File: src/rtl/pipe_stage_regs.sv
// pipe_stage_regs
// ---------------------------------------------------------------------------
// This module holds the front-end pipeline registers of the pipelined MIPS core:
//   - the PC register (fetch stage),
//   - the IF/ID register, which can hold (stall_d) or squash (pc_src_d),
//   - the ID/EX register, which can bubble (clr_e) but never holds.
// It also keeps two saturating 16-bit event counters:
//   - stall_cnt counts cycles with decode stalled,
//   - flush_cnt counts cycles with any flush event.
//
// Ports
//   clk, rst_n        clock, asynchronous active-low reset
//   stall_f, stall_d  hold the PC register / the IF/ID register
//   clr_e             flush ID/EX to a bubble
//   pc_src_d          taken redirect from decode; squashes IF/ID
//   cnt_clr           synchronous clear of both counters
//   pc_next_f, instr_f, pc_plus4_f                  fetch-side inputs
//   ctrl_d, rd1_d, rd2_d, sext_imm_d, rf_wa_d       decode-side inputs
//   pc_f                                            current fetch PC
//   instr_d, pc_plus4_d, valid_d                    IF/ID contents
//   instr_e, ctrl_e, rd1_e, rd2_e, sext_imm_e,
//   rf_wa_e, valid_e                                ID/EX contents
//   stall_cnt, flush_cnt                            saturating event counters
//
// Every output comes straight from a flop. No path from an input to an
// output is combinational.
// ---------------------------------------------------------------------------
module pipe_stage_regs #(
    parameter logic [31:0] RESET_PC = 32'h0000_0000,
    parameter int          CTRL_W   = 12
) (
    input  logic              clk,
    input  logic              rst_n,
    input  logic              stall_f,
    input  logic              stall_d,
    input  logic              clr_e,
    input  logic              pc_src_d,
    input  logic              cnt_clr,
    input  logic [31:0]       pc_next_f,
    input  logic [31:0]       instr_f,
    input  logic [31:0]       pc_plus4_f,
    input  logic [CTRL_W-1:0] ctrl_d,
    input  logic [31:0]       rd1_d,
    input  logic [31:0]       rd2_d,
    input  logic [31:0]       sext_imm_d,
    input  logic [4:0]        rf_wa_d,
    output logic [31:0]       pc_f,
    output logic [31:0]       instr_d,
    output logic [31:0]       pc_plus4_d,
    output logic              valid_d,
    output logic [31:0]       instr_e,
    output logic [31:0]       rd1_e,
    output logic [31:0]       rd2_e,
    output logic [31:0]       sext_imm_e,
    output logic [CTRL_W-1:0] ctrl_e,
    output logic [4:0]        rf_wa_e,
    output logic              valid_e,
    output logic [15:0]       stall_cnt,
    output logic [15:0]       flush_cnt
);

    localparam logic [15:0] CNT_MAX = 16'hFFFF;

    // Fetch stage
    logic [31:0]       pc_q, pc_d;

    // IF/ID register
    logic [31:0]       ifid_instr_q, ifid_instr_d;
    logic [31:0]       ifid_pc4_q, ifid_pc4_d;
    logic              ifid_valid_q, ifid_valid_d;

    // ID/EX register
    logic [31:0]       idex_instr_q, idex_instr_d;
    logic [31:0]       idex_rd1_q, idex_rd1_d;
    logic [31:0]       idex_rd2_q, idex_rd2_d;
    logic [31:0]       idex_imm_q, idex_imm_d;
    logic [CTRL_W-1:0] idex_ctrl_q, idex_ctrl_d;
    logic [4:0]        idex_wa_q, idex_wa_d;
    logic              idex_valid_q, idex_valid_d;

    // Counters
    logic [15:0]       stall_cnt_q, stall_cnt_d;
    logic [15:0]       flush_cnt_q, flush_cnt_d;

    // A redirect only squashes IF/ID when decode is not stalled. A redirect
    // that coincides with a bubble counts as one flush event, not two.
    logic              flush_evt;
    assign flush_evt = clr_e | (pc_src_d & ~stall_d);

    // PC register
    always_comb begin
        pc_d = pc_q;
        if (!stall_f) begin
            pc_d = pc_next_f;
        end
    end

    // IF/ID register: stall beats redirect because a branch that is held in
    // decode has not been resolved yet.
    always_comb begin
        ifid_instr_d = ifid_instr_q;
        ifid_pc4_d   = ifid_pc4_q;
        ifid_valid_d = ifid_valid_q;
        if (stall_d) begin
            ifid_instr_d = ifid_instr_q;
            ifid_pc4_d   = ifid_pc4_q;
            ifid_valid_d = ifid_valid_q;
        end else if (pc_src_d) begin
            ifid_instr_d = 32'h0;
            ifid_pc4_d   = 32'h0;
            ifid_valid_d = 1'b0;
        end else begin
            ifid_instr_d = instr_f;
            ifid_pc4_d   = pc_plus4_f;
            ifid_valid_d = 1'b1;
        end
    end

    // ID/EX register: either bubble or load, never hold.
    always_comb begin
        idex_instr_d = ifid_instr_q;
        idex_rd1_d   = rd1_d;
        idex_rd2_d   = rd2_d;
        idex_imm_d   = sext_imm_d;
        idex_wa_d    = rf_wa_d;
        idex_valid_d = ifid_valid_q;
        // A squashed decode slot must not carry live control (e.g. we_reg)
        // into EX, even though its other fields pass through.
        idex_ctrl_d  = ifid_valid_q ? ctrl_d : '0;
        if (clr_e) begin
            idex_instr_d = 32'h0;
            idex_rd1_d   = 32'h0;
            idex_rd2_d   = 32'h0;
            idex_imm_d   = 32'h0;
            idex_wa_d    = 5'd0;
            idex_valid_d = 1'b0;
            idex_ctrl_d  = '0;
        end
    end

    // Saturating counters. A clear wins over an increment in the same cycle.
    always_comb begin
        stall_cnt_d = stall_cnt_q;
        flush_cnt_d = flush_cnt_q;
        if (cnt_clr) begin
            stall_cnt_d = 16'h0;
            flush_cnt_d = 16'h0;
        end else begin
            if (stall_d && (stall_cnt_q != CNT_MAX)) begin
                stall_cnt_d = stall_cnt_q + 16'd1;
            end
            if (flush_evt && (flush_cnt_q != CNT_MAX)) begin
                flush_cnt_d = flush_cnt_q + 16'd1;
            end
        end
    end

    always_ff @(posedge clk or negedge rst_n) begin
        if (!rst_n) begin
            pc_q         <= RESET_PC;
            ifid_instr_q <= 32'h0;
            ifid_pc4_q   <= 32'h0;
            ifid_valid_q <= 1'b0;
            idex_instr_q <= 32'h0;
            idex_rd1_q   <= 32'h0;
            idex_rd2_q   <= 32'h0;
            idex_imm_q   <= 32'h0;
            idex_ctrl_q  <= '0;
            idex_wa_q    <= 5'd0;
            idex_valid_q <= 1'b0;
            stall_cnt_q  <= 16'h0;
            flush_cnt_q  <= 16'h0;
        end else begin
            pc_q         <= pc_d;
            ifid_instr_q <= ifid_instr_d;
            ifid_pc4_q   <= ifid_pc4_d;
            ifid_valid_q <= ifid_valid_d;
            idex_instr_q <= idex_instr_d;
            idex_rd1_q   <= idex_rd1_d;
            idex_rd2_q   <= idex_rd2_d;
            idex_imm_q   <= idex_imm_d;
            idex_ctrl_q  <= idex_ctrl_d;
            idex_wa_q    <= idex_wa_d;
            idex_valid_q <= idex_valid_d;
            stall_cnt_q  <= stall_cnt_d;
            flush_cnt_q  <= flush_cnt_d;
        end
    end

    assign pc_f       = pc_q;
    assign instr_d    = ifid_instr_q;
    assign pc_plus4_d = ifid_pc4_q;
    assign valid_d    = ifid_valid_q;
    assign instr_e    = idex_instr_q;
    assign rd1_e      = idex_rd1_q;
    assign rd2_e      = idex_rd2_q;
    assign sext_imm_e = idex_imm_q;
    assign ctrl_e     = idex_ctrl_q;
    assign rf_wa_e    = idex_wa_q;
    assign valid_e    = idex_valid_q;
    assign stall_cnt  = stall_cnt_q;
    assign flush_cnt  = flush_cnt_q;

endmodule

File: config.mk
export PLATFORM = asap7
export DESIGN_NAME = pipe_stage_regs
export DESIGN_NICKNAME = d
export VERILOG_FILES = /design/src/rtl/pipe_stage_regs.sv
export SDC_FILE = /design/constraint.sdc
export NUM_CORES = 1
export LEC_CHECK = 0
export BUFFER_PORTS_ARGS = -buffer_cell BUFx2_ASAP7_75t_R
export CORE_AREA = 1.5 1.5 19.5 19.7
export CORNER = WC
export DETAILED_ROUTE_END_ITERATION = 10
export DIE_AREA = 0 0 21 21.2
export HOLD_SLACK_MARGIN = 2.0
export PLACE_DENSITY_LB_ADDON = 0.08
export SLEW_MARGIN = 10
export SYNTH_ARGS = -nofsm -noshare
export SYNTH_HDL_FRONTEND = slang
export SYNTH_SLANG_ARGS = --single-unit
File: constraint.sdc
# times in ps, capacitances in fF
create_clock -name clk -period 570 [get_ports clk]
set_input_delay 57 -clock clk [delete_from_list [all_inputs] [get_ports clk]]
set_output_delay 57 -clock clk [all_outputs]
set_load 2 [all_outputs]
# Yosys cells after proc, flatten, opt, wreduce, memory -nomap -nowiden
# Cells that the tools add are included.
# Widths: inputs -> output; s select.
[op_classes]
n_reduce_logical = 4
addsub = 2
eq_ne = 2
n_bitwise = 3
mux = 15
[ops]
columns = ["operator", "count"]
rows = [
  ["$mux 32", 6],
  ["$mux 16", 4],
  ["$add 16x1->16 const B", 2],
  ["$ne 16x16->1 const B", 2],
  ["$mux 12", 2],
  ["$mux 5", 1],
  ["$reduce_bool 2->1", 2],
  ["$logic_and 1x1->1", 2],
  ["$mux 1", 2],
  ["$and 1x1->1", 1],
  ["$not 1->1", 1],
  ["$or 1x1->1", 1],
]
[totals]
elab_cells = 39
regBits = 275
inputBits = 216
output_inout_bits = 275

# Longest topological paths before layout
# Gate-level depths: netlist of run 1.
[logic_depth]
word_depth = 6
mapped_depth = 7
depth_no_buf = 5

# Least setup slack after synthesis of run 1
# Ideal clock, no wire load.
[synth_path]
path_kind = "register to register"
start = "reg flush_cnt_q[0] (netlist: flush_cnt[0])"
end = "reg flush_cnt_q[3] (netlist: flush_cnt[3])"
path_stages_with_launch = 8
setup_ps = 10.6
t_arrival_ps = 448.9
setup_slack_ps = 110.5
path_buffers = 2
required_ps = 559.4
cell_sequence = "DFFASRHQNx1 > OR5x1 > BUFx6f > OR4x2 > AND4x2 > AO21x1 > OA211x2 > BUFx6f"
[synth_via]
elab_chain_len = 3
[synth_lines]
columns = ["item", "line", "rtl"]
rows = [
  ["start: declaration", "83", "logic [15:0] flush_cnt_q, flush_cnt_d;"],
  ["start signal: assignment", "186", "flush_cnt_q <= flush_cnt_d;"],
  ["$add 16x1->16 / $ne 16x16->1 (equally long branches)", "153, 152", ""],
  ["$mux 16 / $logic_and 1x1->1 (equally long branches)", "152", "if (flush_evt && (flush_cnt_q != CNT_MAX)) begin"],
  ["$mux 16 / $reduce_bool 2->1 (equally long branches)", "--", ""],
]
# Several ways; a longest one is shown, not always the timed one. The select of a mux whose other input is x is not followed.
# A chain may end at the register's enable or synchronous reset.

# Final worst setup path of run 1
[layout_path]
start = "reg flush_cnt_q[0] (netlist: flush_cnt[0])"
end = "reg flush_cnt_q[12] (netlist: flush_cnt[12])"
# Same word-level chain as after synthesis.

==> results.json, run 1 <==
{
  "drt-initial-drc-count": 333,
  "finalPower_mw": 0.924,
  "drtAntennaViolNets": 0,
  "clk_pin_slew_ps": 21,
  "worstPathCellList": "OR5x1 > OR4x2 > NAND2x2 > OR3x1 > AND3x1",
  "grt_pass1_vias": 13800,
  "worstHoldStart": "cnt_clr",
  "cts-htree-levels": 2,
  "tightest_slew_ps": 247,
  "yosys.area.top_type": "DFFASRHQNx1",
  "drv_cap": 0,
  "slew_violations": 0,
  "worst_hold_path.num_cells": 3,
  "die-area_sq_um": 445,
  "synth_seq_cells": 275,
  "nets": 2628,
  "ir_worst_vdd_mv": 1.32,
  "diodes": 0,
  "cts_tree": "done",
  "worstReg2RegEnd": "flush_cnt[12]",
  "worstPathArrival_ps": 577,
  "clockRootBuffer": "BUFx4",
  "p_per_area_nw_per_um2": 3510,
  "ys.flop_type": "DFFASRHQNx1",
  "p_leak_nw": 2760,
  "viasPerCell": 6.11,
  "cts_max_path_buffers": 3,
  "area_growth_pct": 61.6,
  "rsz0062_at_grt": "false",
  "drive_above_1_share_pct": 55.5,
  "cp_slowest_cell": "OR5x1",
  "grt_pass1_wl_mm": 7.73,
  "grt_max_degree": 79,
  "cts_made_buffers": 35,
  "path_buf_inv": 0,
  "final-setup-viol-count": 0,
  "cts.sinks": 275,
  "cp-end-kind": "register",
  "vias": 15700,
  "overflow": 0,
  "numPortBuffers": 490,
  "final.setup.tns_ps": 0,
  "post-place-ws_ps": 95.9,
  "slowest_delay_ps": 115,
  "min_to": "flush_cnt[15]",
  "path_class": "reg -> reg",
  "clk_latency_ps": 134,
  "drc": 0,
  "io-pin-count": 491,
  "detailed_place_hpwl_mm": 3.44,
  "globalplace.congestion": 0.595,
  "synth_cell_types": 34,
  "min_path_type": "in -> reg",
  "reg2regPathDepth": 5,
  "initial_core_util_pct": 50.8,
  "ys.warnings.count": 1,
  "routedWlPerCell_um": 2.24,
  "num_rows": 66,
  "setup_slack_ps": 95.5,
  "yosysTopAreaCellShare_pct": 64.1,
  "fmaxAchievable_mhz": 2110,
  "status": "finished clean",
  "min_period_ps": 475,
  "syn_area_sq_um": 163,
  "regToRegStartpoint": "flush_cnt[0]",
  "start_kind": "register",
  "hold_violations": 0,
  "track_usage_pct": 13.8,
  "post-route-period-util_pct": 83.2,
  "cp_max_fo": 9,
  "synth.area.top_cells": "DFFASRHQNx1 (64%), AND2x2 (8.4%), INVx1 (7.6%), AO21x1 (5.3%), AND3x1 (3.6%)",
  "r2r_slack_ps": 95,
  "syn_area_per_cell_sq_um": 0.154,
  "fp.dieW_um": 21,
  "async_reset_ff_share_pct": 100,
  "critPathTopFamily": "simple AND/OR/NAND/NOR gates",
  "synth_sequential_area_ratio_pct": 64.1,
  "skew_ps": 7.54,
  "crit_required_ps": 673,
  "relSlewSlack_pct": 22.7,
  "first_pass_iters": 4,
  "die_y_um": 21.2,
  "core_sq_um": 320,
  "final_util_pct": 82.1,
  "wl_mm": 5.75,
  "syn_inst": 1059,
  "holdWs_ps": 13.2
}
-- cell families after synthesis --
logic type | after synthesis | share of synthesized area, %
XOR/XNOR | 9 | 0.887
AND/OR/NAND/NOR | 309 | 17.2
AO/OA/AOI/OAI | 131 | 7.80
flip-flops | 275 | 64.1
other | 1 | 0.0269
buffers and inverters | 334 | 10.0
-- through the flow --
step	cells	instance area, sq um
global route	2564	263
CTS	2372	249
global placement	1918	212
detailed placement	1918	212
finish	2564	263
floorplan	1333	175
-- Yosys cell counts, drive strengths merged, types with 4 or more instances --
| library cell | number |
|---|---|
| INV | 284 |
| DFFASRHQN | 275 |
| AND2 | 156 |
| AO21 | 99 |
| AND3 | 67 |
| BUF | 50 |
| NOR2 | 41 |
| OA21 | 11 |
| OR4 | 10 |
| XNOR2 | 9 |
| AND4 | 7 |
| OA211 | 7 |
| OR3 | 7 |
| NAND2 | 5 |
| NOR3 | 5 |
| OR2 | 5 |
| AOI211 | 4 |
| AOI21 | 4 |
-- per-layer routing --
metal	wire length (um)	up-vias	part of all wire, %	GRT usage (%)
M5	331	6	5.8	4.79
M3	2830	1721	49	28.1
M4	1080	338	19	8.29
M2	1510	8036	26	26.9
M6	2	0	0.035	0
M1	-	5568	-	-
M7	0	-	0	0
-- how the worst max path moves through the flow --
stage | from | to | slack (ps) | depth (start not counted)
floorplan | flush_cnt[0] | flush_cnt[3] | 111 | 7
global placement | flush_cnt[0] | flush_cnt[10] | 99 | 5
detailed placement | flush_cnt[0] | flush_cnt[10] | 96 | 5
CTS | flush_cnt[0] | flush_cnt[12] | 97 | 5
global route | flush_cnt[0] | flush_cnt[10] | 83 | 5
finish | flush_cnt[0] | flush_cnt[12] | 95 | 5
-- report_power, final --
part	leakage, nW	internal, mW	switching [mW]
logic	2030	0.110	0.107
clock network	145	0.204	0.154
registers	579	0.335	0.0110
-- flip-flops by register name, summed over array words and instances, names as in the netlist --
register    flops
sext_imm_e     32
instr_e        32
flush_cnt      16
pc_plus4_d     32
ctrl_e         12
instr_d        32
stall_cnt      16
rf_wa_e         5
rd1_e          32
rd2_e          32
valid_e         1
valid_d         1
pc_f           32
-- worst reg2reg max path: stages (launching register included) --
cell and delay (ps):
DFFASRHQNx1 110, OR5x1 115, OR4x2 94, NAND2x2 44, OR3x1 42, AND3x1 39
-- cells in the final DEF (no fill, tap or decap), drive strengths merged, types with 10 or more instances in the layout --
cell / netlist / layout
NOR2: 41 / 41
BUF: 50 / 1149
AND3: 67 / 67
AO21: 99 / 99
DFFASRHQN: 275 / 275
OR4: 10 / 10
OA21: 11 / 11
INV: 284 / 284
AND2: 156 / 156
TIEHI: 1 / 275
-- what timing repair did --
action | in CTS | in global routing
hold endpoints to repair | 298 | 96
setup buffers | 0 | 0
hold buffers | 397 | 192
-- area by class of cell --
type | instances | area [sq um]
tap | 132 | 3.85
fill | 1222 | 57.4
multi-input combinational | 449 | 42.2
sequential | 275 | 104
tie | 275 | 12.0
clock buffer | 57 | 8.11
timing repair buffer | 1092 | 80.1
inverter | 284 | 12.5
No activity file was read; power rests on OpenSTA's default activity.
==> inputs of run 2 (changes only) <==
==> constraint.sdc (replaced) <==
# times in ps, capacitances in fF
create_clock -name clk -period 483 [get_ports clk]
set_input_delay 48.3 -clock clk [delete_from_list [all_inputs] [get_ports clk]]
set_output_delay 48.3 -clock clk [all_outputs]
set_load 2 [all_outputs]
==> run 2 against run 1 <==
Compared with the run above:
- the flow now finishes with violations (hold timing)
- largest power group is now registers
- critical endpoint is now flush_cnt[14]
- via count is 0.72% higher
- register-to-register slack worse by 57 ps
- highest routed layer is now M7
- maximum frequency is 6.8% higher
- routed wire length is 1.3% lower
- clock-buffer cell count is 3 lower
- flip-flop and latch count stayed put
==> results.json, run 2 (synthesized netlist as in run 1, its figures left out) <==
{
  "num_rows": 66,
  "worstPathCellList": "OR5x1 > BUFx2 > NOR3x1 > AND5x1 > XNOR2x2 > AND2x2",
  "fp.dieW_um": 21,
  "grt_pass1_wl_mm": 7.76,
  "clk_latency_ps": 133,
  "cp-end-kind": "register",
  "p_int_mw": 0.748,
  "crit_required_ps": 583,
  "rsz0062_at_grt": "false",
  "p_leak_nw": 2750,
  "sequentialPowerShare_pct": 38.1,
  "initial_core_util_pct": 50.8,
  "track_usage_pct": 13.8,
  "cts-htree-levels": 2,
  "hold_violations": 2,
  "diodes": 0,
  "slowest_delay_ps": 110,
  "first_pass_iters": 4,
  "cp_slowest_cell": "DFFASRHQNx1",
  "die_y_um": 21.2,
  "skew_ps": 8.81,
  "min_period_ps": 444,
  "clockRootBuffer": "BUFx4",
  "nets": 2626,
  "cts.sinks": 275,
  "startpoint": "flush_cnt[4]",
  "cts_made_buffers": 34,
  "drtAntennaViolNets": 0,
  "p_comb_share_pct": 23.9,
  "min_path_type": "in -> async",
  "stdcell_count": 2561,
  "p_per_area_nw_per_um2": 4090,
  "drc": 0,
  "fmaxAchievable_mhz": 2250,
  "relSlewSlack_pct": 31.5,
  "fill_cells": 1218,
  "detailed_place_hpwl_mm": 3.39,
  "vias": 15800,
  "viasPerCell": 6.16,
  "io-pin-count": 491,
  "area_growth_pct": 61.3,
  "worstPathArrival_ps": 545,
  "core_sq_um": 320,
  "post-route-period-util_pct": 92.0,
  "ff_latch_area_sq_um": 104,
  "mostFrequentLayoutCell": "BUFx2",
  "setup_slack_ps": 38.7,
  "tightest_slew_ps": 219,
  "p_clk_share_pct": 38.0,
  "cts_max_path_buffers": 3,
  "wl_mm": 5.68,
  "violations": "hold timing",
  "p_switching_mw": 0.323,
  "multi_input_area_sq_um": 42.2,
  "final.setup.tns_ps": 0,
  "cp_max_fo": 7,
  "overflow": 0,
  "final-setup-viol-count": 0,
  "post-place-ws_ps": 43.9,
  "die-area_sq_um": 445,
  "drv_cap": 0,
  "path_class": "reg -> reg",
  "cts_tree": "done",
  "mostFrequentLayoutCells": "BUFx2 (1,097), INVx1 (280), DFFASRHQNx1 (275), TIEHIx1 (275), AND2x2 (156)",
  "swShare_pct": 30.1,
  "status": "complete, but fails checks",
  "numPortBuffers": 490,
  "drive_above_1_share_pct": 55.5,
  "globalplace.congestion": 0.592,
  "grt_max_degree": 73,
  "start_kind": "register",
  "slew_violations": 0,
  "regToRegStartpoint": "flush_cnt[4]",
  "ir_worst_vdd_mv": 1.66,
  "holdWs_ps": -0.993,
  "grt_pass1_vias": 13800,
  "clk_pin_slew_ps": 24,
  "routedWlPerCell_um": 2.22,
  "place_inst": 1926,
  "drt-initial-drc-count": 332
}
[run 2: layout make-up]
type	count	area share (%)
Clock buffer	54	2.88
Tap cell	132	1.47
Clock inverter	1	0.0278
Tie cell	275	4.58
Sequential cell	275	39.7
Inverter	284	4.77
Timing Repair Buffer	1091	30.5
Multi-Input combinational cell	449	16.1
[run 2: path summary, 6_finish.rpt]
path	cells past startpoint	endpoint	slack, ps
worst max-delay path	6	flush_cnt[14]	39
worst min-delay path	4	stall_cnt[8]	-1
worst max register to register	6	flush_cnt[14]	39
worst min register to register	1	instr_e[21]	78
max in group asynchronous	4	instr_d[9]	400
min in group clk	5	stall_cnt[7]	13
[run 2: critical path, delay by kind of cell, from the launching register on]
family | cells | cell delay, ps
AND/OR/NAND/NOR | 4 | 208
flip-flops | 1 | 110
XOR/XNOR | 1 | 42
buffers and inverters | 1 | 49
[run 2: per-layer routing]
metal	vias to the layer above	global-route usage, %	wire length (um)
M1	5563	-	-
M2	8070	25.9	1440
M3	1784	28.7	2820
M4	353	8.48	1050
M5	10	5.08	353
M6	2	0.0141	6
M7	-	0.113	5
[run 2: metrics by stage]
stage | cell area [sq um] | util [%] | power (mW)
global placement | 213 | 66.3 | 0.596
finish | 263 | 81.9 | 1.07
detailed placement | 213 | 66.3 | 0.597
floorplan | 175 | - | 0.515
CTS | 249 | 77.8 | 1.04
global route | 263 | 81.9 | 1.10
[run 2: power groups by stage]
| stage | Combinational, mW | Sequential [mW] | Clock (mW) |
|---|---|---|---|
| final | 0.256 | 0.409 | 0.408 |
| after floorplan | 0.101 | 0.414 | 0 |
| after detailed placement | 0.182 | 0.416 | 0 |
| after global routing | 0.267 | 0.410 | 0.425 |
| after global placement | 0.181 | 0.415 | 0 |
| after CTS | 0.227 | 0.408 | 0.402 |
[run 2: timing repair]
action / 4_1_cts / 5_1_grt
endpoints found under the setup margin: 0 / 0
hold buffers: 399 / 181
setup buffers: 0 / 0
hold endpoints to repair: 267 / 87
==> inputs of run 3 (changes only) <==
--- a/config.mk
+++ b/config.mk
@@ -6,10 +6,12 @@
 export NUM_CORES = 1
 export LEC_CHECK = 0
 export BUFFER_PORTS_ARGS = -buffer_cell BUFx2_ASAP7_75t_R
-export CORE_AREA = 1.5 1.5 19.5 19.7
+export CORE_AREA = 1.5 1.5 20.3 20.5
 export CORNER = WC
+export CTS_BUF_LIST = BUFx8_ASAP7_75t_R
 export DETAILED_ROUTE_END_ITERATION = 10
-export DIE_AREA = 0 0 21 21.2
+export DIE_AREA = 0 0 21.8 22
+export GPL_TIMING_DRIVEN = 0
 export HOLD_SLACK_MARGIN = 2.0
 export PLACE_DENSITY_LB_ADDON = 0.08
 export SLEW_MARGIN = 10
==> constraint.sdc (replaced) <==
# times in ps, capacitances in fF
create_clock -name clk -period 400 [get_ports clk]
set_input_delay 40 -clock clk [delete_from_list [all_inputs] [get_ports clk]]
set_output_delay 40 -clock clk [all_outputs]
set_load 2 [all_outputs]
==> run 3 against run 2 <==
Compared with the run above:
- the run ends with setup timing unresolved
- global-route usage fell by 1.6 points
- clock-buffer cell count fell by 9
- critical path type unchanged
- sequential share of layout area grew 0.088 points
- largest power group is now the clock network
==> results.json, run 3 (synthesized netlist as in run 1, its figures left out) <==
{
  "diodes": 0,
  "hold_violations": 0,
  "io-pin-count": 491,
  "worst_hold_path.num_cells": 4,
  "first_pass_iters": 4,
  "clockRootBuffer": "BUFx8",
  "path_class": "reg -> reg",
  "multi_input_area_sq_um": 42.2,
  "crit_required_ps": 504,
  "holdWs_ps": 6.73,
  "globalplace.congestion": 0.581,
  "cp-end-kind": "register",
  "drive_above_1_share_pct": 54.4,
  "cts_tree": "done",
  "rsz0062_at_grt": "true",
  "clk_pin_slew_ps": 22,
  "reg2regPathDepth": 6,
  "grt_max_degree": 67,
  "worstHoldStart": "rd1_d[26]",
  "cts_made_buffers": 35,
  "routedWlPerCell_um": 2.01,
  "fill_cells": 1701,
  "grt_pass1_wl_mm": 7.47,
  "core_sq_um": 349,
  "final_util_pct": 75.0,
  "clk_latency_ps": 112,
  "setup_slack_ps": -21.4,
  "start_kind": "register",
  "fp.dieW_um": 21.8,
  "skew_ps": 4.89,
  "finalPower_mw": 1.31,
  "min_path_type": "in -> reg",
  "viasPerCell": 5.83,
  "final-setup-viol-count": 20,
  "area_growth_pct": 61.0,
  "grt_pass1_vias": 13800,
  "p_per_area_nw_per_um2": 4980,
  "drt-initial-drc-count": 268,
  "stdcell_count": 2531,
  "regToRegStartpoint": "flush_cnt[8]",
  "cts.sinks": 275,
  "status": "complete, but fails checks",
  "worstReg2RegEnd": "flush_cnt[4]",
  "ff_latch_area_sq_um": 104,
  "worstPathArrival_ps": 525,
  "vias": 14800,
  "min_to": "rd1_e[26]",
  "drv_cap": 0,
  "p_leak_nw": 2730,
  "slew_violations": 0,
  "mostFrequentLayoutCell": "BUFx2",
  "drtAntennaViolNets": 0,
  "drc": 0,
  "wl_mm": 5.09,
  "r2r_slack_ps": -21,
  "num_rows": 69,
  "cts-htree-levels": 2,
  "post-route-period-util_pct": 105,
  "relSlewSlack_pct": 63.6,
  "die_y_um": 22,
  "nets": 2589,
  "ir_worst_vdd_mv": 2.03,
  "cts_max_path_buffers": 3,
  "min_period_ps": 421,
  "die-area_sq_um": 480,
  "cp_max_fo": 6,
  "overflow": 0,
  "violations": "setup timing",
  "initial_core_util_pct": 46.6,
  "fmaxAchievable_mhz": 2370,
  "place_inst": 1962,
  "mostFrequentLayoutCells": "BUFx2 (1,041), INVx1 (292), DFFASRHQNx1 (275), TIEHIx1 (275), AND2x2 (156)",
  "numPortBuffers": 487,
  "tightest_slew_ps": 117,
  "post-place-ws_ps": -73.3,
  "detailed_place_hpwl_mm": 3.63,
  "track_usage_pct": 12.2
}
[run 3: cell count changes in the layout (fill, tap and decap cells not counted), sizes merged]
cell	change
BUF	-47
INV	+11
[run 3: layout make-up]
cell class	count	area share (%)
Inverter	284	4.75
Sequential cell	275	39.8
Clock inverter	12	0.212
Clock buffer	45	3.01
Buffer	47	1.33
Tie cell	275	4.59
Multi-Input combinational cell	449	16.1
Timing Repair Buffer	1006	28.7
Tap cell	138	1.54
[run 3: per-layer routing]
metal	wire [um]	track usage, %	part of all wire, %
M2	1500	24.3	30
M3	2420	24.5	48
M4	816	6.80	16
M5	344	4.77	6.8
M6	0	0	0
M7	0	0	0
[run 3: worst max-delay path by stage]
stage,from,endpoint,slack [ps],cells past startpoint
finish,flush_cnt[8],flush_cnt[4],-21,6
global route,flush_cnt[8],flush_cnt[4],-28,6
CTS,flush_cnt[0],flush_cnt[10],-41,6
detailed placement,flush_cnt[0],flush_cnt[3],-73,7
global placement,rst_n,rd1_e[26],-517,1
floorplan,flush_cnt[0],flush_cnt[3],-58,7
[run 3: timing repair]
action / in CTS / in global routing
gates cloned: 0 / 0
endpoints found under the setup margin: 28 / 25
pin swaps: 18 / 12
hold buffers: 410 / 62
endpoints found under the hold margin: 295 / 50
setup buffers: 25 / 18
[run 3: stage by stage]
stage / TNS [ps] / instance area, sq um
4_1_cts: -500 / 256
3_3_place_gp: -136560 / 214
2_1_floorplan: -480 / 175
5_1_grt: -389 / 262
6_report: -228 / 262
3_5_place_dp: -958 / 216
[run 3: power by group]
part | switching (mW) | total (mW) | internal [mW]
Combinational | 0.142 | 0.294 | 0.149
Sequential | 0.0136 | 0.492 | 0.478
Clock | 0.218 | 0.520 | 0.301
Total | 0.374 | 1.31 | 0.929
[run 3: critical path, stage by stage, from the launching register on]
cell and delay [ps]:
DFFASRHQNx1 110, OR4x1 72, OR4x2 88, NAND2x2 39, BUFx3 37, OAI21x1 13, OA211x2 53
